This design was run with modified .lib files in place of the original ASAP7 PDK's. Gate delays, capacitances and power were changed (see the excerpt below), so these are not the results of the original ASAP7. The PDK's .lef, .gds and wire RC files are unchanged.

## src/rtl/tdm_pkg.sv

```systemverilog
// tdm_pkg
// Shared definitions for the TDM receive path. The future TDM transmitter
// imports these as well.
//   NUM_SLOTS   : slots per frame
//   SLOT_W      : width of a slot index
//   tdm_state_e : framing state (HUNT = searching for sync, RUN = locked)
package tdm_pkg;

  localparam int NUM_SLOTS = 8;
  localparam int SLOT_W    = 3;

  typedef enum logic {
    HUNT = 1'b0,
    RUN  = 1'b1
  } tdm_state_e;

endpackage : tdm_pkg

```

## src/rtl/tdm_slot_cnt.sv

```systemverilog
// tdm_slot_cnt
// Slot index counter for the TDM demultiplexer.
// Ports:
//   clk, rst_n : clock, asynchronous active-low reset
//   inc        : advance to the next slot, wrapping from the last slot to 0
//   load1      : force the index to 1 (slot 0 has just been taken)
//   clr        : force the index to 0 (highest priority)
//   cnt        : current slot index
//   wrap       : high while cnt is the last slot, so the next inc wraps
module tdm_slot_cnt
  import tdm_pkg::*;
(
  input  logic              clk,
  input  logic              rst_n,
  input  logic              inc,
  input  logic              load1,
  input  logic              clr,
  output logic [SLOT_W-1:0] cnt,
  output logic              wrap
);

  logic [SLOT_W-1:0] cnt_q;
  logic [SLOT_W-1:0] cnt_d;

  // The slot count is a power of two, so the plain increment wraps by itself.
  always_comb begin
    cnt_d = cnt_q;
    if (clr) begin
      cnt_d = '0;
    end else if (load1) begin
      cnt_d = SLOT_W'(1);
    end else if (inc) begin
      cnt_d = cnt_q + SLOT_W'(1);
    end
  end

  always_ff @(posedge clk or negedge rst_n) begin
    if (!rst_n) begin
      cnt_q <= '0;
    end else begin
      cnt_q <= cnt_d;
    end
  end

  assign cnt  = cnt_q;
  assign wrap = (cnt_q == SLOT_W'(NUM_SLOTS - 1));

endmodule : tdm_slot_cnt

```

## src/rtl/tdm_demux_8.sv

```systemverilog
// tdm_demux_8
// Registered 8-way TDM demultiplexer. Serial samples are collected into a
// shadow frame and the whole frame is presented on d0..d7 at once when slot 7
// arrives. Partial or errored frames never reach the outputs.
// Ports:
//   clk, rst_n  : clock, asynchronous active-low reset
//   in_valid    : din/sync carry a sample this cycle
//   sync        : marks din as slot 0 (qualified by in_valid)
//   din         : sample data
//   d0..d7      : last complete frame, slot k on dk
//   frame_valid : one-cycle pulse when d0..d7 update
//   frame_err   : one-cycle pulse on a framing violation
//   s           : slot the next accepted sample will fill
//   locked      : high while in RUN
module tdm_demux_8
  import tdm_pkg::*;
#(
  parameter int WIDTH = 3
) (
  input  logic              clk,
  input  logic              rst_n,
  input  logic              in_valid,
  input  logic              sync,
  input  logic [WIDTH-1:0]  din,
  output logic [WIDTH-1:0]  d0,
  output logic [WIDTH-1:0]  d1,
  output logic [WIDTH-1:0]  d2,
  output logic [WIDTH-1:0]  d3,
  output logic [WIDTH-1:0]  d4,
  output logic [WIDTH-1:0]  d5,
  output logic [WIDTH-1:0]  d6,
  output logic [WIDTH-1:0]  d7,
  output logic              frame_valid,
  output logic              frame_err,
  output logic [2:0]        s,
  output logic              locked
);

  tdm_state_e        state_q, state_d;
  logic [WIDTH-1:0]  shadow_q [NUM_SLOTS];
  logic [WIDTH-1:0]  shadow_d [NUM_SLOTS];
  logic [WIDTH-1:0]  lanes_q  [NUM_SLOTS];
  logic [WIDTH-1:0]  lanes_d  [NUM_SLOTS];
  logic              frame_valid_q, frame_valid_d;
  logic              frame_err_q, frame_err_d;

  logic              cnt_inc, cnt_load1, cnt_clr;
  logic [SLOT_W-1:0] slot;
  logic              slot_last;

  tdm_slot_cnt u_slot_cnt (
    .clk   (clk),
    .rst_n (rst_n),
    .inc   (cnt_inc),
    .load1 (cnt_load1),
    .clr   (cnt_clr),
    .cnt   (slot),
    .wrap  (slot_last)
  );

  // An early sync does not need to scrub the shadow frame: every slot is
  // rewritten before the next completion, so stale entries can never leak.
  always_comb begin
    state_d       = state_q;
    shadow_d      = shadow_q;
    lanes_d       = lanes_q;
    frame_valid_d = 1'b0;
    frame_err_d   = 1'b0;
    cnt_inc       = 1'b0;
    cnt_load1     = 1'b0;
    cnt_clr       = 1'b0;

    if (in_valid) begin
      unique case (state_q)
        HUNT: begin
          if (sync) begin
            shadow_d[0] = din;
            cnt_load1   = 1'b1;
            state_d     = RUN;
          end
        end
        RUN: begin
          if (sync) begin
            frame_err_d = (slot != '0);
            shadow_d[0] = din;
            cnt_load1   = 1'b1;
          end else if (slot == '0) begin
            frame_err_d = 1'b1;
            cnt_clr     = 1'b1;
            state_d     = HUNT;
          end else begin
            shadow_d[slot] = din;
            cnt_inc        = 1'b1;
            if (slot_last) begin
              for (int k = 0; k < NUM_SLOTS - 1; k++) begin
                lanes_d[k] = shadow_q[k];
              end
              lanes_d[NUM_SLOTS-1] = din;
              frame_valid_d        = 1'b1;
            end
          end
        end
        default: state_d = HUNT;
      endcase
    end
  end

  always_ff @(posedge clk or negedge rst_n) begin
    if (!rst_n) begin
      state_q       <= HUNT;
      frame_valid_q <= 1'b0;
      frame_err_q   <= 1'b0;
      for (int k = 0; k < NUM_SLOTS; k++) begin
        shadow_q[k] <= '0;
        lanes_q[k]  <= '0;
      end
    end else begin
      state_q       <= state_d;
      frame_valid_q <= frame_valid_d;
      frame_err_q   <= frame_err_d;
      shadow_q      <= shadow_d;
      lanes_q       <= lanes_d;
    end
  end

  assign d0          = lanes_q[0];
  assign d1          = lanes_q[1];
  assign d2          = lanes_q[2];
  assign d3          = lanes_q[3];
  assign d4          = lanes_q[4];
  assign d5          = lanes_q[5];
  assign d6          = lanes_q[6];
  assign d7          = lanes_q[7];
  assign frame_valid = frame_valid_q;
  assign frame_err   = frame_err_q;
  assign s           = slot;
  assign locked      = (state_q == RUN);

endmodule : tdm_demux_8
```

## config.mk

```make
export PLATFORM = asap7
export DESIGN_NAME = tdm_demux_8
export DESIGN_NICKNAME = d
export VERILOG_FILES = /design/src/rtl/tdm_pkg.sv /design/src/rtl/tdm_slot_cnt.sv /design/src/rtl/tdm_demux_8.sv
export SDC_FILE = /design/constraint.sdc
export NUM_CORES = 1
export LEC_CHECK = 0
export CORE_ASPECT_RATIO = 1.2
export CORE_MARGIN = 2
export CORE_UTILIZATION = 49
export CORNER = TC
export DETAILED_ROUTE_END_ITERATION = 12
export DONT_BUFFER_PORTS = 1
export HOLD_SLACK_MARGIN = 8.0
export PLACE_DENSITY = 0.66
export SYNTH_ARGS = -nofsm -noshare
export SYNTH_HDL_FRONTEND = slang
export SYNTH_HIERARCHICAL = 1
export SYNTH_MINIMUM_KEEP_SIZE = 0
export SYNTH_SLANG_ARGS = --single-unit
export TC_NLDM_LIB_FILES = /design/modified/asap7sc7p5t_AO_RVT_TT_nldm_211120.lib /design/modified/asap7sc7p5t_INVBUF_RVT_TT_nldm_220122.lib /design/modified/asap7sc7p5t_OA_RVT_TT_nldm_211120.lib /design/modified/asap7sc7p5t_SIMPLE_RVT_TT_nldm_211120.lib /design/modified/asap7sc7p5t_SEQ_RVT_TT_nldm_220123.lib
```

## constraint.sdc

```tcl
# times in ps, capacitances in fF
create_clock -name clk -period 545 [get_ports clk]
set_input_delay 109 -clock clk [delete_from_list [all_inputs] [get_ports clk]]
set_output_delay 109 -clock clk [all_outputs]
set_load 2 [all_outputs]
```

## asap7_excerpts/config.mk

```make
# Excerpt of asap7/config.mk
# The design's config.mk overrides what is set with ?=.
export DONT_USE_CELLS          = *x1p*_ASAP7* *xp*_ASAP7*
export DONT_USE_CELLS          += SDF* ICG*
export PLACE_DENSITY ?= 0.60
export MIN_ROUTING_LAYER       ?= M2
export MIN_CLK_ROUTING_LAYER   ?= M4
export MAX_ROUTING_LAYER       ?= M7
```

## asap7_excerpts/tech.lef

```lef
# Excerpt of asap7/lef/asap7_tech_1x_201209.lef
LAYER M1
  TYPE ROUTING ;
  DIRECTION VERTICAL ;
  PITCH 0.036 ;
  WIDTH 0.018 ;
END M1
LAYER M2
  TYPE ROUTING ;
  DIRECTION HORIZONTAL ;
  WIDTH 0.018 ;
  PITCH 0.045 0.036 ;
END M2
LAYER M3
  TYPE ROUTING ;
  DIRECTION VERTICAL ;
  PITCH 0.036 ;
  WIDTH 0.018 ;
END M3
LAYER M4
  TYPE ROUTING ;
  DIRECTION HORIZONTAL ;
  PITCH 0.048 ;
  WIDTH 0.024 ;
END M4
LAYER M5
  TYPE ROUTING ;
  DIRECTION VERTICAL ;
  PITCH 0.048 ;
  WIDTH 0.024 ;
END M5
LAYER M6
  TYPE ROUTING ;
  DIRECTION HORIZONTAL ;
  PITCH 0.064 ;
  WIDTH 0.032 ;
END M6
LAYER M7
  TYPE ROUTING ;
  DIRECTION VERTICAL ;
  PITCH 0.064 ;
  WIDTH 0.032 ;
  TYPE ROUTING ;
  DIRECTION VERTICAL ;
END M7
# Excerpt of asap7/lef/asap7sc7p5t_28_R_1x_220121a.lef
SITE asap7sc7p5t
  CLASS CORE ;
  SIZE 0.054 BY 0.270 ;
END asap7sc7p5t
```

## asap7_excerpts/setRC.tcl

```tcl
# Excerpt of asap7/setRC.tcl
# kohm/um and fF/um, for estimates until the routed wires are extracted.
set_layer_rc -layer M2 -resistance 4.62311E-02 -capacitance 1.84542E-01
set_layer_rc -layer M3 -resistance 3.63251E-02 -capacitance 1.53955E-01
set_layer_rc -layer M4 -resistance 2.03083E-02 -capacitance 1.89434E-01
set_layer_rc -layer M5 -resistance 1.93005E-02 -capacitance 1.71593E-01
set_layer_rc -layer M6 -resistance 1.18619E-02 -capacitance 1.76146E-01
set_layer_rc -layer M7 -resistance 1.25311E-02 -capacitance 1.47030E-01
set_wire_rc -signal -resistance 3.23151E-02 -capacitance 1.73323E-01
set_wire_rc -clock -resistance 5.13971E-02 -capacitance 1.44549E-01
```

## asap7_excerpts/modified/cells.lib

```liberty
/* modified .lib (not the original values) */
/* An excerpt, not the whole library; the values are the modified ones that the flow read. Cells:
   for some kinds of gate, the type with the most instances after synthesis of the first run. Some
   cells of the worst setup path after synthesis of the first run are included. Some of that path's
   arcs have their delay table, with only the index points near the path's slews and loads. Further
   tables are examples, with their first few index points only. Units and nominal conditions, the
   same in each file, are given once. Other cells, attributes and tables are omitted. */
/* /design/modified/asap7sc7p5t_AO_RVT_TT_nldm_211120.lib (modified) */
library (asap7sc7p5t_AO_RVT_TT_nldm_211120) {
  delay_model : table_lookup;
  capacitive_load_unit (1,ff);
  leakage_power_unit : "1pW";
  time_unit : "1ps";
  voltage_unit : "1V";
  nom_voltage : 0.7;
  lu_table_template (delay_template_7x7_x1) {
    variable_1 : input_net_transition;
    variable_2 : total_output_net_capacitance;
  }
  cell (AO21x1_ASAP7_75t_R) {
    area : 0.08748;
    leakage_power () {
      value : 239.026;
    }
    pin (Y) {
      direction : output;
      function : "(A1 * A2) + (B)";
      timing () {
        related_pin : "A1";
        timing_sense : positive_unate;
        timing_type : combinational;
        cell_rise (delay_template_7x7_x1) {
          index_1 ("5, 10, 20");
          index_2 ("0.72, 1.44, 2.88");
          values ( \
            "19.3528, 23.1512, 30.0534", \
            "20.6387, 24.4353, 31.3312", \
            "23.0008, 26.8014, 33.7113" \
          );
        }
      }
    }
    pin (A1) {
      direction : input;
      capacitance : 0.511543;
      rise_capacitance : 0.511543;
      fall_capacitance : 0.503681;
    }
    pin (A2) {
      direction : input;
      capacitance : 0.524418;
      rise_capacitance : 0.524418;
      fall_capacitance : 0.524041;
    }
    pin (B) {
      direction : input;
      capacitance : 0.525078;
      rise_capacitance : 0.519349;
      fall_capacitance : 0.525078;
    }
  }
}
/* /design/modified/asap7sc7p5t_INVBUF_RVT_TT_nldm_220122.lib (modified) */
library (asap7sc7p5t_INVBUF_RVT_TT_nldm_211120) {
  lu_table_template (delay_template_7x7_x1) {
    variable_1 : input_net_transition;
    variable_2 : total_output_net_capacitance;
  }
  cell (BUFx12f_ASAP7_75t_R) {
    area : 0.26244;
    pin (Y) {
      direction : output;
      function : "A";
      timing () {
        related_pin : "A";
        timing_sense : positive_unate;
        timing_type : combinational;
        cell_rise (delay_template_7x7_x1) {
          index_1 ("10, 20, 40");
          index_2 ("5.76, 11.52");
          values ( \
            "20.6924, 23.8473", \
            "24.6367, 27.7765", \
            "30.5756, 33.7969" \
          );
        }
      }
    }
    pin (A) {
      direction : input;
      capacitance : 2.4366;
      rise_capacitance : 2.4366;
      fall_capacitance : 2.43507;
    }
  }
  cell (BUFx3_ASAP7_75t_R) {
    area : 0.08748;
    leakage_power () {
      value : 208.729;
    }
    pin (Y) {
      direction : output;
      function : "A";
    }
    pin (A) {
      direction : input;
      capacitance : 0.654774;
      rise_capacitance : 0.654774;
      fall_capacitance : 0.654749;
    }
  }
  cell (INVx1_ASAP7_75t_R) {
    area : 0.04374;
    leakage_power () {
      value : 71.6223;
    }
    pin (Y) {
      direction : output;
      function : "!A";
      timing () {
        related_pin : "A";
        timing_sense : negative_unate;
        timing_type : combinational;
        cell_rise (delay_template_7x7_x1) {
          index_1 ("40, 80");
          index_2 ("5.76, 11.52");
          values ( \
            "39.5623, 61.8879", \
            "53.7764, 77.1737" \
          );
        }
      }
    }
    pin (A) {
      direction : input;
      capacitance : 0.719116;
      rise_capacitance : 0.719116;
      fall_capacitance : 0.718791;
    }
  }
}
/* /design/modified/asap7sc7p5t_OA_RVT_TT_nldm_211120.lib (modified) */
library (asap7sc7p5t_OA_RVT_TT_nldm_211120) {
  lu_table_template (delay_template_7x7_x1) {
    variable_1 : input_net_transition;
    variable_2 : total_output_net_capacitance;
  }
  power_lut_template (power_template_7x7_x1) {
    variable_1 : input_transition_time;
    variable_2 : total_output_net_capacitance;
  }
  cell (OA21x2_ASAP7_75t_R) {
    area : 0.10206;
    leakage_power () {
      value : 373.426;
    }
    pin (Y) {
      direction : output;
      function : "(A1 * B) + (A2 * B)";
      timing () {
        related_pin : "A2";
        timing_sense : positive_unate;
        timing_type : combinational;
        cell_rise (delay_template_7x7_x1) {
          index_1 ("5, 10, 20");
          index_2 ("1.44, 2.88, 5.76");
          values ( \
            "18.2349, 21.5036, 27.1665", \
            "19.5434, 22.8131, 28.4735", \
            "22.3225, 25.6221, 31.277" \
          );
        }
      }
      internal_power () {
        related_pin : "B";
        when : "(!A1 * A2)";
        rise_power (power_template_7x7_x1) {
          index_1 ("5, 10, 20");
          index_2 ("1.44, 2.88, 5.76");
          values ( \
            "0.114993, 0.12055, 0.126188", \
            "0.112542, 0.117931, 0.123713", \
            "0.109771, 0.112267, 0.118546" \
          );
        }
      }
    }
    pin (A1) {
      direction : input;
      capacitance : 0.499216;
      rise_capacitance : 0.49243;
      fall_capacitance : 0.499216;
    }
    pin (A2) {
      direction : input;
      capacitance : 0.526402;
      rise_capacitance : 0.525532;
      fall_capacitance : 0.526402;
    }
    pin (B) {
      direction : input;
      capacitance : 0.515389;
      rise_capacitance : 0.515389;
      fall_capacitance : 0.5086;
    }
  }
}
/* /design/modified/asap7sc7p5t_SIMPLE_RVT_TT_nldm_211120.lib (modified) */
library (asap7sc7p5t_SIMPLE_RVT_TT_nldm_211120) {
  lu_table_template (delay_template_7x7_x1) {
    variable_1 : input_net_transition;
    variable_2 : total_output_net_capacitance;
  }
  power_lut_template (power_template_7x7_x1) {
    variable_1 : input_transition_time;
    variable_2 : total_output_net_capacitance;
  }
  cell (AND4x1_ASAP7_75t_R) {
    area : 0.10206;
    pin (Y) {
      direction : output;
      function : "(A * B * C * D)";
      timing () {
        related_pin : "C";
        timing_sense : positive_unate;
        timing_type : combinational;
        cell_rise (delay_template_7x7_x1) {
          index_1 ("10, 20");
          index_2 ("0.72, 1.44");
          values ( \
            "44.6205, 50.7612", \
            "47.3199, 53.4569" \
          );
        }
      }
    }
    pin (A) {
      direction : input;
      capacitance : 0.463804;
      rise_capacitance : 0.462901;
      fall_capacitance : 0.463804;
    }
    pin (B) {
      direction : input;
      capacitance : 0.430966;
      rise_capacitance : 0.430966;
      fall_capacitance : 0.422112;
    }
    pin (C) {
      direction : input;
      capacitance : 0.428457;
      rise_capacitance : 0.428457;
      fall_capacitance : 0.41815;
    }
    pin (D) {
      direction : input;
      capacitance : 0.442868;
      rise_capacitance : 0.442868;
      fall_capacitance : 0.432746;
    }
  }
  cell (AND5x2_ASAP7_75t_R) {
    area : 0.2916;
    leakage_power () {
      value : 213.498;
    }
    pin (Y) {
      direction : output;
      function : "(A * B * C * D * E)";
    }
    pin (A) {
      direction : input;
      capacitance : 0.777984;
      rise_capacitance : 0.773417;
      fall_capacitance : 0.777984;
    }
    pin (B) {
      direction : input;
      capacitance : 0.740197;
      rise_capacitance : 0.740197;
      fall_capacitance : 0.713568;
    }
    pin (C) {
      direction : input;
      capacitance : 0.762698;
      rise_capacitance : 0.762698;
      fall_capacitance : 0.735556;
    }
    pin (D) {
      direction : input;
      capacitance : 0.739142;
      rise_capacitance : 0.739142;
      fall_capacitance : 0.70721;
    }
    pin (E) {
      direction : input;
      capacitance : 0.729249;
      rise_capacitance : 0.729249;
      fall_capacitance : 0.698566;
    }
  }
  cell (NAND2x1_ASAP7_75t_R) {
    area : 0.08748;
    leakage_power () {
      value : 128.642;
    }
    pin (Y) {
      direction : output;
      function : "(!A) + (!B)";
      timing () {
        related_pin : "A";
        timing_sense : negative_unate;
        timing_type : combinational;
        cell_rise (delay_template_7x7_x1) {
          index_1 ("5, 10");
          index_2 ("0.72, 1.44");
          values ( \
            "10.2733, 13.2079", \
            "11.9716, 15.0025" \
          );
        }
      }
      internal_power () {
        related_pin : "B";
        rise_power (power_template_7x7_x1) {
          index_1 ("5, 10, 20");
          index_2 ("0.72, 1.44, 2.88");
          values ( \
            "0.217162, 0.225801, 0.232798", \
            "0.208619, 0.215387, 0.223216", \
            "0.200168, 0.205317, 0.213118" \
          );
        }
      }
    }
    pin (A) {
      direction : input;
      capacitance : 0.92087;
      rise_capacitance : 0.92087;
      fall_capacitance : 0.887193;
    }
    pin (B) {
      direction : input;
      capacitance : 0.921008;
      rise_capacitance : 0.919624;
      fall_capacitance : 0.921008;
    }
  }
  cell (NOR2x1_ASAP7_75t_R) {
    area : 0.08748;
    leakage_power () {
      value : 117.35;
    }
    pin (Y) {
      direction : output;
      function : "(!A * !B)";
      timing () {
        related_pin : "A";
        timing_sense : negative_unate;
        timing_type : combinational;
        cell_rise (delay_template_7x7_x1) {
          index_1 ("5, 10");
          index_2 ("0.72, 1.44");
          values ( \
            "11.4902, 14.9637", \
            "13.3517, 16.8526" \
          );
        }
      }
    }
    pin (A) {
      direction : input;
      capacitance : 0.89121;
      rise_capacitance : 0.857731;
      fall_capacitance : 0.89121;
    }
    pin (B) {
      direction : input;
      capacitance : 0.90529;
      rise_capacitance : 0.90529;
      fall_capacitance : 0.903092;
    }
  }
  cell (OR3x2_ASAP7_75t_R) {
    area : 0.10206;
    pin (Y) {
      direction : output;
      function : "(A) + (B) + (C)";
      timing () {
        related_pin : "C";
        timing_sense : positive_unate;
        timing_type : combinational;
        cell_rise (delay_template_7x7_x1) {
          index_1 ("40, 80");
          index_2 ("1.44, 2.88");
          values ( \
            "22.3573, 25.0975", \
            "28.3928, 31.1954" \
          );
        }
      }
    }
    pin (A) {
      direction : input;
      capacitance : 0.496826;
      rise_capacitance : 0.496826;
      fall_capacitance : 0.496202;
    }
    pin (B) {
      direction : input;
      capacitance : 0.462934;
      rise_capacitance : 0.453382;
      fall_capacitance : 0.462934;
    }
    pin (C) {
      direction : input;
      capacitance : 0.487595;
      rise_capacitance : 0.477872;
      fall_capacitance : 0.487595;
    }
  }
  cell (OR4x1_ASAP7_75t_R) {
    area : 0.10206;
    leakage_power () {
      value : 103.927;
    }
    pin (Y) {
      direction : output;
      function : "(A) + (B) + (C) + (D)";
    }
    pin (A) {
      direction : input;
      capacitance : 0.500787;
      rise_capacitance : 0.500787;
      fall_capacitance : 0.497698;
    }
    pin (B) {
      direction : input;
      capacitance : 0.463558;
      rise_capacitance : 0.454502;
      fall_capacitance : 0.463558;
    }
    pin (C) {
      direction : input;
      capacitance : 0.460133;
      rise_capacitance : 0.451104;
      fall_capacitance : 0.460133;
    }
    pin (D) {
      direction : input;
      capacitance : 0.476475;
      rise_capacitance : 0.466025;
      fall_capacitance : 0.476475;
    }
  }
  cell (TIEHIx1_ASAP7_75t_R) {
    area : 0.04374;
    leakage_power () {
      value : 0.94698;
    }
    pin (H) {
      direction : output;
      function : "1";
    }
  }
  cell (XNOR2x2_ASAP7_75t_R) {
    area : 0.16038;
    leakage_power () {
      value : 421.036;
    }
    pin (Y) {
      direction : output;
      function : "(A * B) + (!A * !B)";
      timing () {
        related_pin : "A";
        timing_sense : positive_unate;
        timing_type : combinational;
        when : "B";
        cell_rise (delay_template_7x7_x1) {
          index_1 ("5, 10");
          index_2 ("1.44, 2.88, 5.76");
          values ( \
            "20.5566, 24.0258, 29.9835", \
            "21.6404, 25.1092, 31.0681" \
          );
        }
      }
    }
    pin (A) {
      direction : input;
      capacitance : 1.14773;
      rise_capacitance : 1.1427;
      fall_capacitance : 1.14773;
    }
    pin (B) {
      direction : input;
      capacitance : 1.10961;
      rise_capacitance : 1.10961;
      fall_capacitance : 0.986209;
    }
  }
}
/* /design/modified/asap7sc7p5t_SEQ_RVT_TT_nldm_220123.lib (modified) */
library (asap7sc7p5t_SEQ_RVT_TT_nldm_220123) {
  lu_table_template (delay_template_7x7) {
    variable_1 : input_net_transition;
    variable_2 : total_output_net_capacitance;
  }
  power_lut_template (passive_power_template_7x1) {
    variable_1 : input_transition_time;
  }
  cell (DFFASRHQNx1_ASAP7_75t_R) {
    area : 0.37908;
    leakage_power () {
      value : 608.851;
    }
    pin (QN) {
      direction : output;
      function : "IQN";
      timing () {
        related_pin : "CLK";
        timing_sense : non_unate;
        timing_type : rising_edge;
        cell_fall (delay_template_7x7) {
          index_1 ("5, 10");
          index_2 ("2.88, 5.76, 11.52");
          values ( \
            "79.315, 95.1615, 120.667", \
            "81.3556, 97.2019, 122.713" \
          );
        }
      }
    }
    pin (CLK) {
      direction : input;
      capacitance : 0.407351;
      rise_capacitance : 0.407351;
      fall_capacitance : 0.405764;
      internal_power () {
        when : "(!D * !RESETN * !SETN * !QN)";
        rise_power (passive_power_template_7x1) {
          index_1 ("5, 10");
          values ( \
            "0.234972, 0.232415" \
          );
        }
      }
    }
    pin (D) {
      direction : input;
      capacitance : 0.494278;
      rise_capacitance : 0.494278;
      fall_capacitance : 0.491704;
    }
    pin (RESETN) {
      direction : input;
      capacitance : 0.651015;
      rise_capacitance : 0.651015;
      fall_capacitance : 0.648845;
    }
    pin (SETN) {
      direction : input;
      capacitance : 0.949916;
      rise_capacitance : 0.947971;
      fall_capacitance : 0.949916;
    }
    ff (IQN,IQNN) {
      clear : "!SETN";
      clocked_on : "CLK";
      next_state : "!D";
      preset : "!RESETN";
    }
  }
}
```

# results with the modified .lib
Word level (Yosys, flattened, before mapping)
Index checks and enable logic that the tools add are counted.
W data, S select, Z words.

storage, ports and cells
  register bits after elaboration = 54
  bits of input ports = 7
  word-level logic and storage cells = 67

cells by class
  $add $sub $neg = 1
  magnitude comparators = 2
  equal/unequal tests = 3
  mux-type cells = 30
  bitwise gates (word level) = 4
  reduce and logical (&&, ||, !) cells = 7

operator list
  operator               number
  $bwmux W24             1
  $mux W24               1
  $mux W1                19
  $mux W3                6
  $demux W3 S3           1
  $pmux W3 S2            1
  $reduce_bool A3 Y1     2
  $reduce_and A5 Y1      1
  $ge A4 B4 Y1 const B   1
  $lt A4 B1 Y1 const B   1
  $not A3 Y4             1
  $reduce_and A4 Y1      1
  $add A3 B1 Y3 const B  1
  $eq A3 B3 Y1 const B   1
  $logic_not A3 Y1       1
  $ne A3 B3 Y1 const B   1
  $not A1 Y1             3
  $reduce_and A3 Y1      1
  $ne A2 B2 Y1 const B   1
  $pmux W1 S2            1
  $logic_and A1 B1 Y1    1

Depth between registers and ports, before layout
Gate-level depths: netlist of the first run.

  word-level depth = 9
  depth in mapped cells = 7
  depth with buffers taken out = 6

Cells and area by module
The synthesis of the first run kept the hierarchy.

modules (own cells, without submodules)
  module        times used  cells each  area an instance (sq um)  seq. area each (sq um)
  tdm_demux_8   1           203         31.770                    18.196
  tdm_slot_cnt  1           20          2.639                     1.137

Worst setup path after synthesis of the first run
No wires, ideal clock.

  path kind = reg2reg
  start = reg u_slot_cnt.cnt_q[0] (netlist: u_slot_cnt/cnt[0])
  end = reg lanes_q (netlist bit d1[0])
  library setup time = 22.0 ps
  arrival time = 310.7 ps
  required time = 523.0 ps
  setup slack = 212.3 ps
  cell stages (with the launch flop) = 8
  clock period less this slack = 332.7 ps
  cells stage by stage = DFFASRHQNx1 > INVx1 > OR3x2 > AND4x1 > BUFx3 > BUFx12f > BUFx12f > OA21x2

between the ends
  word-level cells in the longest chain between the ends = 3
  elaborated cells between the ends (all ways) = 4
  those cells by class = eq/ne: 1; bitwise: 1; reduce/logical: 2

ends and longest elaborated chain
  element                               line                RTL
  from (decl)                           tdm_slot_cnt.sv:22  logic [SLOT_W-1:0] cnt_q;
  from (signal assigned)                tdm_slot_cnt.sv:41  cnt_q <= cnt_d;
  $logic_not A3 Y1                      tdm_demux_8.sv:87   end else if (slot == '0) begin
  $not A1 Y1 (no source line)           -
  $reduce_and A5 Y1 (no source line) *  -
  to (signal assigned)                  tdm_demux_8.sv:122  lanes_q <= lanes_d;
  to (decl)                             tdm_demux_8.sv:42   logic [WIDTH-1:0] lanes_q [NUM_SLOTS];

Every way passes the cells marked *; elsewhere a longest branch is shown, timed or not.
A chain may end at the register's enable or synchronous reset.

Worst setup path after layout of the first run
  start = reg u_slot_cnt.cnt_q[0] (netlist: u_slot_cnt/cnt[0])
  end = reg lanes_q (netlist bit d3[1])

Same word-level chain as after synthesis.

Use of the excerpt's cells after synthesis of the first run
instances and area
  library cell                   number  area of all instances (sq um)
  DFFASRHQNx1                    51      19.333
  OA21x2                         39      3.980
  NAND2x1                        38      3.324
  INVx1                          38      1.662
  NOR2x1                         9       0.787
  AO21x1                         7       0.612
  BUFx3                          5       0.437
  OR4x1                          3       0.306
  AND5x2                         2       0.583
  BUFx12f                        2       0.525
  XNOR2x2                        2       0.321
  TIEHIx1                        2       0.087
  AND4x1                         1       0.102
  OR3x2                          1       0.102
  types not in the excerpt (11)  23      2.245
  total                          223     34.409

Slew, load and delay along the worst setup path after synthesis of the first run
No wires, ideal clock.

start of the path
  path kind = reg2reg
  launch clock arrival = 0.0 ps

arc by arc
  library cell  pins       edges         slew at the input (ps)  fanout  output load (fF)  cell delay (ps)  output arrival (ps)
  DFFASRHQNx1   CLK -> QN  rise -> fall  0.0                     6       5.08              89.4             89.4
  INVx1         A -> Y     fall -> rise  61.5                    9       6.46              50.0             139.4
  OR3x2         C -> Y     rise -> rise  66.3                    4       2.49              28.4             167.7
  AND4x1        C -> Y     rise -> rise  13.3                    1       0.65              44.9             212.7
  BUFx3         A -> Y     rise -> rise  21.0                    4       4.40              30.8             243.5
  BUFx12f       A -> Y     rise -> rise  21.1                    10      9.49              27.0             270.5
  BUFx12f       A -> Y     rise -> rise  15.3                    10      5.26              22.5             293.0
  OA21x2        A2 -> Y    rise -> rise  11.1                    1       0.49              17.7             310.7

end of the path
  arrival time = 310.7 ps
  required time = 523.0 ps
  setup slack = 212.3 ps

# results with the modified .lib
==> results of run 1 <==
==> final timing paths <==
kind	start	end	slack (ps)	cells after the start
worst max register to register	u_slot_cnt/cnt[0]	d3[1]	180	5
worst max-delay path	u_slot_cnt/cnt[0]	d3[1]	180	5
worst min register to register	shadow_q[10]	d4[1]	70	2
max in group asynchronous	rst_n	u_slot_cnt/cnt[1]	420	1
worst min-delay path	din[0]	shadow_q[3]	28	1
min in group asynchronous	rst_n	d3[0]	76	1
==> state kept, by name (all words and copies together), names as in the netlist <==
name and count:
d6 3, d7 3, d3 3, d5 3, d0 3, d4 3, locked 1, u_slot_cnt/cnt 3
d2 3, frame_valid 1, d1 3, frame_err 1, shadow_q 21
==> Yosys cell counts (3+ instances only) <==
cell type	instances	share of area, %
DFFASRHQNx1	51	56
OA21x2	39	12
INVx1	38	4.8
NAND2x1	38	9.7
NOR2x1	9	2.3
AO21x1	7	1.8
BUFx2	5	1.1
BUFx3	5	1.3
AO21x2	3	0.89
OR2x2	3	0.76
OR3x1	3	0.76
OR4x1	3	0.89
==> per-layer routing <==
| metal | up-vias | wire [um] | track usage [%] |
|---|---|---|---|
| M1 | 735 | - | - |
| M5 | 0 | 21 | 1.49 |
| M6 | 0 | 0 | 0 |
| M2 | 1095 | 206 | 8.95 |
| M4 | 25 | 57 | 2.49 |
| M3 | 86 | 273 | 8.86 |
| M7 | - | 0 | 0 |
==> worst max-delay path: cells and delay by family, from the launching register on <==
kind	cells	cell delay, ps
AND/OR/NAND/NOR	2	82
AO/OA/AOI/OAI	1	34
flip-flops	1	107
buffers and inverters	2	115
==> where the power goes <==
| group | total, mW | switching (mW) | internal (mW) |
|---|---|---|---|
| Sequential | 0.176 | 0.0287 | 0.147 |
| Combinational | 0.119 | 0.0673 | 0.0516 |
| Clock | 0.0456 | 0.0312 | 0.0144 |
| Total | 0.341 | 0.127 | 0.213 |
==> layout make-up <==
class / count / share of cell area (%)
clock buffers: 7 / 1.80
repair buffers: 3 / 0.650
well taps: 66 / 5.05
tie cells: 51 / 5.85
flip-flops and latches: 51 / 50.7
inverters: 39 / 4.51
multi-input cells: 119 / 31.3
clock inverters: 1 / 0.153
==> layout by cell type (no fill, tap or decap), drive strengths merged <==
master      n
AND4        1
AO21       10
AND3        2
DFFASRHQN  51
NOR2       11
XNOR2       2
INV        40
AOI21       1
OR2         3
AND5        2
TIEHI      51
OR4         4
NAND2      38
OA21       39
AOI211      1
BUF        10
OR5         1
OR3         4
==> timing repair <==
item / 4_1_cts / 5_1_grt
hold buffers: 1 / 0
endpoints found under the hold margin: 51 / 0
setup buffers: 0 / 0
==> per-stage QoR <==
step                total power [mW]  cell area (um2)  hold slack (ps)  utilization [%]
floorplan                      0.286             36.6             75.9                -
global placement               0.298             37.3             78.2             55.4
detailed placement             0.300             37.3             78.0             55.4
CTS                            0.346             38.1             25.2             56.6
global route                   0.358             38.1             21.3             56.6
finish                         0.341             38.1             27.8             56.6
==> cells by family (layout without fill, tap and decap cells) <==
group | count (synthesis) | count (layout) | synth area share, %
simple gates | 66 | 66 | 18.7
other cells | 2 | 51 | 0.254
buf+inv | 51 | 50 | 8.86
flops | 51 | 51 | 56.2
xor+xnor | 2 | 2 | 0.932
compound gates | 51 | 51 | 15.1
==> metrics, run 1 <==
Total GRT Usage 4.45%; ANT nets after route 0; dpl cells roughly 330; Synth Cell Area roughly 34 um2; RSZ-0062 raised after global routing no; vias in the first global route ~1800; top_reg_cell synth DFFASRHQNx1; Multi-input gate area between 10 and 15 um2; vias per cell 5.76; # clock sinks between 50 and 60; Slew Limit Fails 0; worst-margin pin slew 235 ps; Seq/Total Area, Yosys between 50% and 60%; drt total wl ~560 um; Rel. slew slack 26.5%; CP Launch Type flip-flop; YS warnings 33; pin count of the biggest net entering global routing 52; gpl congestion 0.531; HPWL Detailed 408 um; Setup Total Neg Slack 0 ps; max_cap viols 0; DR WL/cell 1.66 um; Clk Latency, worst-skew pair 69 ps; Worst setup EP type flip-flop; number of synthesized register bits ~50; share of cells above drive strength 1 24.0%; # fillers roughly 380; DRC marker count from the first detailed-route iteration 63; critical-path cell list INVx1, OR3x2, AND4x1, BUFx3, OA21x2; Worst Path Max Fanout 29; Pwr Density 8930 mW/mm2; CP Class reg2reg; cts repair resizes 0; syn_area_per_cell about 0.15 um2; Overflow after GRT 0; DP Worst Slack 191 ps; # diodes 0; Setup WS post-layout between 150 and 200 ps; worst hold path class in2reg; fin cells 337; I/O Buffers 0; final worst path period share between 60 and 70%; min cycle time layout around 360 ps; core outline area just under 70 um2; die area between 150 and 200 um2; final setup fails 0; Layout area overhead 10.8%; sequential cell area about 19 um2; async set-or-reset flop fraction in the synthesized netlist 100%; Cells after Synth about 220; CTS tree done; number of distinct library cells after synthesis 25; P_leak between 40 and 50 nW; Root Driver BUFx2; Starting Density roughly 50%; Die H approximately 13 um; IO Count 37; fin nets 277; Pre-antenna DRT Iters 2; fmax 2.74 GHz; Die Span X about 12 um; Clock Path Buffers 2; total via count in the routed design roughly 1900; status finished clean; Clock transition at path regs just over 50 ps; H-tree Lvls 2; CTS buffer count 5; Critical Path RT 599 ps; slowest CP cell DFFASRHQNx1; global-route wire length before repair 881 um; crit path DAT ~420 ps; Fin. Hold Viols 0; DRC Markers 0; peak supply drop approximately 1600 uV; max incr delay on CP 107 ps; Max Clock Skew 7.29 ps; Core Rows 33
(Power assumes the default switching activity.)
==> run 2: changes to the inputs <==
- clock period: 545 -> 360 ps (I/O delays scaled with it)
# results with the modified .lib
==> run 2 against run 1 <==
  * Critical path depth did not move
  * Cell count increased by 2.1%
  * Global-route usage up 0.15 points
  * Clock skew grew 1.9 ps
  * Die area stayed put
  * Count of clock-buffer cells in the layout shrank 2
  * Hold slack got worse by 12 ps
  * Largest power group unchanged
==> metrics, run 2 (same netlist as run 1, synthesis figures left out) <==
max reg flops 21; die area about 150 um2; worst-margin pin slew 234 ps; FF-to-FF setup slack between 8 and 9 ps; Die Span X around 12 um; CP Launch Type flip-flop; share of cells above drive strength 1 approximately 26%; Critical Path RT 411 ps; ANT nets after route 0; critical-path cell list INVx1, OR3x2, AND4x1, BUFx6f, AO21x2; cts repair resizes 0; Overall Power roughly 0.52 mW; crit path DAT about 400 ps; DR WL/cell between 1.5 and 2 um; Slew Limit Fails 0; HPWL Detailed between 400 and 500 um; CP Class reg2reg; Clk Latency, worst-skew pair around 72 ps; FF-to-FF End d7[0]; max_cap viols 0; Clock transition at path regs 60 ps; DRC marker count from the first detailed-route iteration 39; final worst path period share a little over nine tenths; CTS tree done; H-tree Lvls 2; most frequent cells in the layout 51 x DFFASRHQNx1, 51 x TIEHIx1, 39 x OA21x2, 38 x INVx1, 38 x NAND2x1; final setup fails 0; global-route wire length before repair 919 um; hold_sp din[0]; Root Driver BUFx2; Fin. Hold Viols 0; min cycle time layout ~350 ps; status finished clean; drt total wl between 500 and 600 um; sequential cell area between 15 and 20 um2; Pre-antenna DRT Iters 4; Overflow after GRT 0; # diodes 0; worst hold path class in2reg; worst r2r path cells 5; P_leak between 40 and 50 nW; Hold Path Depth 2; core outline area between 60 and 70 um2; Post-CTS Setup Bufs 0; total via count in the routed design just under 2000; Die H 13.2 um; peak supply drop 2580 uV; Max Clock Skew between 9 and 10 ps; Clock Path Buffers 2; Layout area overhead 12.1%; Setup Total Neg Slack 0 ps; Core Rows 33; CTS buffer count 5; Starting Density between 50% and 60%; reg2reg start u_slot_cnt/cnt[0]; gpl congestion between 0.5 and 0.6; Pwr Density approximately 13000 mW/mm2; I/O Buffers 0; fin nets around 280; pin count of the biggest net entering global routing 52; slowest CP cell DFFASRHQNx1; # fillers between 300 and 400; fmax 2.84 GHz; Worst Hold End shadow_q[15]; max incr delay on CP roughly 110 ps; vias per cell between 5 and 6; Largest Register shadow_q; Rel. slew slack a little over a quarter; vias in the first global route approximately 1800; DRC Markers 0; Multi-input gate area 11.9 um2; Worst Path Max Fanout 49; Total GRT Usage between 4 and 5%; Worst setup EP type flip-flop; IO Count 37; RSZ-0062 raised after global routing no; # clock sinks ~50
==> run 2: changes by cell type in the layout (fill, tap and decap cells not counted) <==
cell,change
BUFx2,+6
BUFx8,-1
INVx3,+1
INVx5,+1
==> run 2: repair_timing <==
item | 4_1_cts | 5_1_grt
hold endpoints to repair | 76 | 1
setup endpoints to repair | 0 | 0
hold buffers | 6 | 1
==> run 2: per-stage QoR <==
| step | hold slack [ps] | setup WS, ps | area (um2) | util (%) | std cells |
|---|---|---|---|---|---|
| after global placement | 48.1 | 48.0 | 37.5 | 55.6 | 329 |
| final | 16.0 | 8.24 | 38.6 | 57.3 | 344 |
| after detailed placement | 48.0 | 41.8 | 37.5 | 55.6 | 329 |
| after floorplan | 47.0 | 27.3 | 36.6 | - | 272 |
| after CTS | 9.89 | 31.2 | 38.5 | 57.2 | 343 |
| after global routing | 14.6 | 20.2 | 38.6 | 57.3 | 344 |
==> run 2: critical path, delay by kind of cell, from the launching register on <==
kind	cells	cell delay, ps
DFF	1	110
buffers and inverters	2	69
AOI/OAI and AO/OA	1	46
and+or+nand+nor	2	74
==> run 2: where the power goes <==
group | internal [mW] | leakage [nW] | total, mW | switching, mW
registers | 0.223 | 18.7 | 0.267 | 0.0433
logic | 0.0812 | 24.5 | 0.187 | 0.106
clock network | 0.0135 | 0.706 | 0.0658 | 0.0523
total | 0.318 | 43.9 | 0.519 | 0.201
==> run 2: worst max-delay path by stage <==
stage / endpoint / startpoint / slack [ps]
floorplan: d1[0] / u_slot_cnt/cnt[0] / 27
global placement: d7[0] / u_slot_cnt/cnt[0] / 48
detailed placement: d7[0] / u_slot_cnt/cnt[0] / 42
CTS: d7[0] / u_slot_cnt/cnt[0] / 31
global route: d7[0] / u_slot_cnt/cnt[0] / 20
finish: d7[0] / u_slot_cnt/cnt[0] / 8
==> run 2: metal layers <==
metal  vias to the layer above  wire, um  global-route usage (%)
M7                           -         0                       0
M1                         749         -                       -
M5                           0        17                    1.38
M4                          24        61                    2.39
M3                          97       282                    9.19
M2                        1110       213                    9.52
M6                           0         0                       0
==> run 2: area by class of cell <==
| cell class | count | area share [%] |
|---|---|---|
| Clock inverter | 3 | 0.605 |
| Multi-Input combinational cell | 119 | 31.0 |
| Clock buffer | 5 | 0.945 |
| Sequential cell | 51 | 50.1 |
| Tie cell | 51 | 5.78 |
| Inverter | 39 | 4.46 |
| Timing Repair Buffer | 10 | 2.15 |
| Tap cell | 66 | 4.99 |
==> run 3: changes to the inputs <==
- CORE_UTILIZATION: 49 -> 35
- PLACE_DENSITY: 0.66 -> default
# results with the modified .lib
==> run 3 against run 2 <==
  * Register-to-register slack improved by 27 ps
  * Cell area increased by 1.4%
  * Core utilization decreased by 16 points
  * Total power increased by 1.2%
  * Critical path type unchanged
  * Highest routed layer unchanged
  * Critical endpoint unchanged
  * Non-clock buffer count unchanged
  * Largest cell class unchanged
  * Critical path depth unchanged
  * Sequential share of layout area decreased by 0.69 points
  * Global-route usage decreased by 0.64 points
  * Via count decreased by 0.40%
==> metrics, run 3 (same netlist as run 1, synthesis figures left out) <==
# fillers between 400 and 500; Core Rows 39; Worst Path Max Fanout slightly below 50; max_cap viols 0; global-route wire length before repair 969 um; DRC marker count from the first detailed-route iteration roughly 50; Overflow after GRT 0; Crit. Startpoint u_slot_cnt/cnt[0]; share of cells above drive strength 1 25.9%; Total GRT Usage under 10%; vias per cell roughly 5.5; reg2reg start u_slot_cnt/cnt[0]; WL M4 approximately 48 um; final setup fails 0; Clock Path Buffers 2; sequential cell area around 19 um2; Slew Limit Fails 0; area of placed instances 37.8 um2; Max Clock Skew around 6.4 ps; M2 wire length 232 um; status finished clean; Overall Power roughly 0.53 mW; Setup Total Neg Slack 0 ps; worst hold path class in2reg; fmax around 3 GHz; Critical Path RT 412 ps; I/O Buffers 0; Clk Latency, worst-skew pair between 60 and 70 ps; CP Launch Type flip-flop; # clock sinks approximately 50; Root Driver BUFx2; min cycle time layout 324 ps; crit path DAT around 380 ps; CP Class reg2reg; final worst path period share roughly 90%; # diodes 0; die area 194 um2; cts repair resizes 0; DR WL/cell roughly 1.7 um; post-route cell area between 30 and 40 um2; vias in the first global route ~1800; CTS buffer count 5; Largest Register shadow_q; RSZ-0062 raised after global routing no; fin nets 284; hold_sp in_valid; Worst setup EP type flip-flop; Die Span X 13.1 um; Starting Density between 30% and 40%; drt total wl approximately 610 um; Layout area overhead 13.7%; HPWL Detailed approximately 430 um; H-tree Lvls 2; Multi-input gate area 11.9 um2; Clock transition at path regs ~47 ps; DRC Markers 0; Setup WS post-layout approximately 36 ps; max reg flops 21; Fin. Hold Viols 0; most frequent cells in the layout 51 x DFFASRHQNx1, 51 x TIEHIx1, 39 x OA21x2, 38 x INVx1, 38 x NAND2x1; M3 WL around 300 um; P_leak between 40 and 50 nW; IO Count 37; Pre-antenna DRT Iters 2; Pwr Density approximately 13000 mW/mm2; gpl congestion between 0.5 and 0.6; DP Worst Slack approximately 43 ps; pin count of the biggest net entering global routing 52; Rel. slew slack between 20% and 30%; ANT nets after route 0; Die H 14.9 um; peak supply drop just over 3000 uV; worst-margin pin slew approximately 240 ps; Hold WS 16.0 ps; CTS tree done; total via count in the routed design 1972; core outline area ~94 um2
-- run 3: repair_timing --
item,in CTS,in global routing
setup buffers,0,0
hold buffers,5,2
hold endpoints to repair,76,3
-- run 3: worst max-delay path, cell delays in order, from the launching register on --
cell         delay, ps
DFFASRHQNx1        108
INVx1               24
OR3x2               22
AND4x1              50
BUFx6f              54
AO21x2              42
-- run 3: power by group --
part           internal [mW]  switching (mW)  total [mW]
Clock                 0.0244          0.0469      0.0713
Sequential             0.223          0.0436       0.267
Combinational         0.0812           0.106       0.187
-- run 3: final timing paths --
path,end,slack (ps),cells after the start
worst max-delay path,d7[0],36,5
worst min-delay path,shadow_q[21],16,3
worst max register to register,d7[0],36,5
worst min register to register,d5[0],68,2
max in group asynchronous,shadow_q[21],273,1
min in group asynchronous,d3[0],38,1
-- run 3: metrics by stage --
step	util (%)	instances
2_1_floorplan	-	272
3_3_place_gp	40.1	341
3_5_place_dp	40.1	341
4_1_cts	41.3	354
5_1_grt	41.4	356
6_report	41.4	356
-- run 3: final cells by class --
class / instances / share of cell area [%]
Sequential cell: 51 / 49.4
Tie cell: 51 / 5.70
Clock buffer: 8 / 2.01
Multi-Input combinational cell: 119 / 30.5
Timing Repair Buffer: 10 / 2.12
Inverter: 39 / 4.40
Tap cell: 78 / 5.81
-- run 3: layer usage --
metal  vias to the layer above  GRT usage (%)  part of all wire [%]
M4                          29           1.71                   7.9
M1                         749              -                     -
M3                          79           7.66                    50
M5                           0           1.51                   3.8
M2                        1115           8.53                    38
M6                           0              0                     0
M7                           -              0                     0
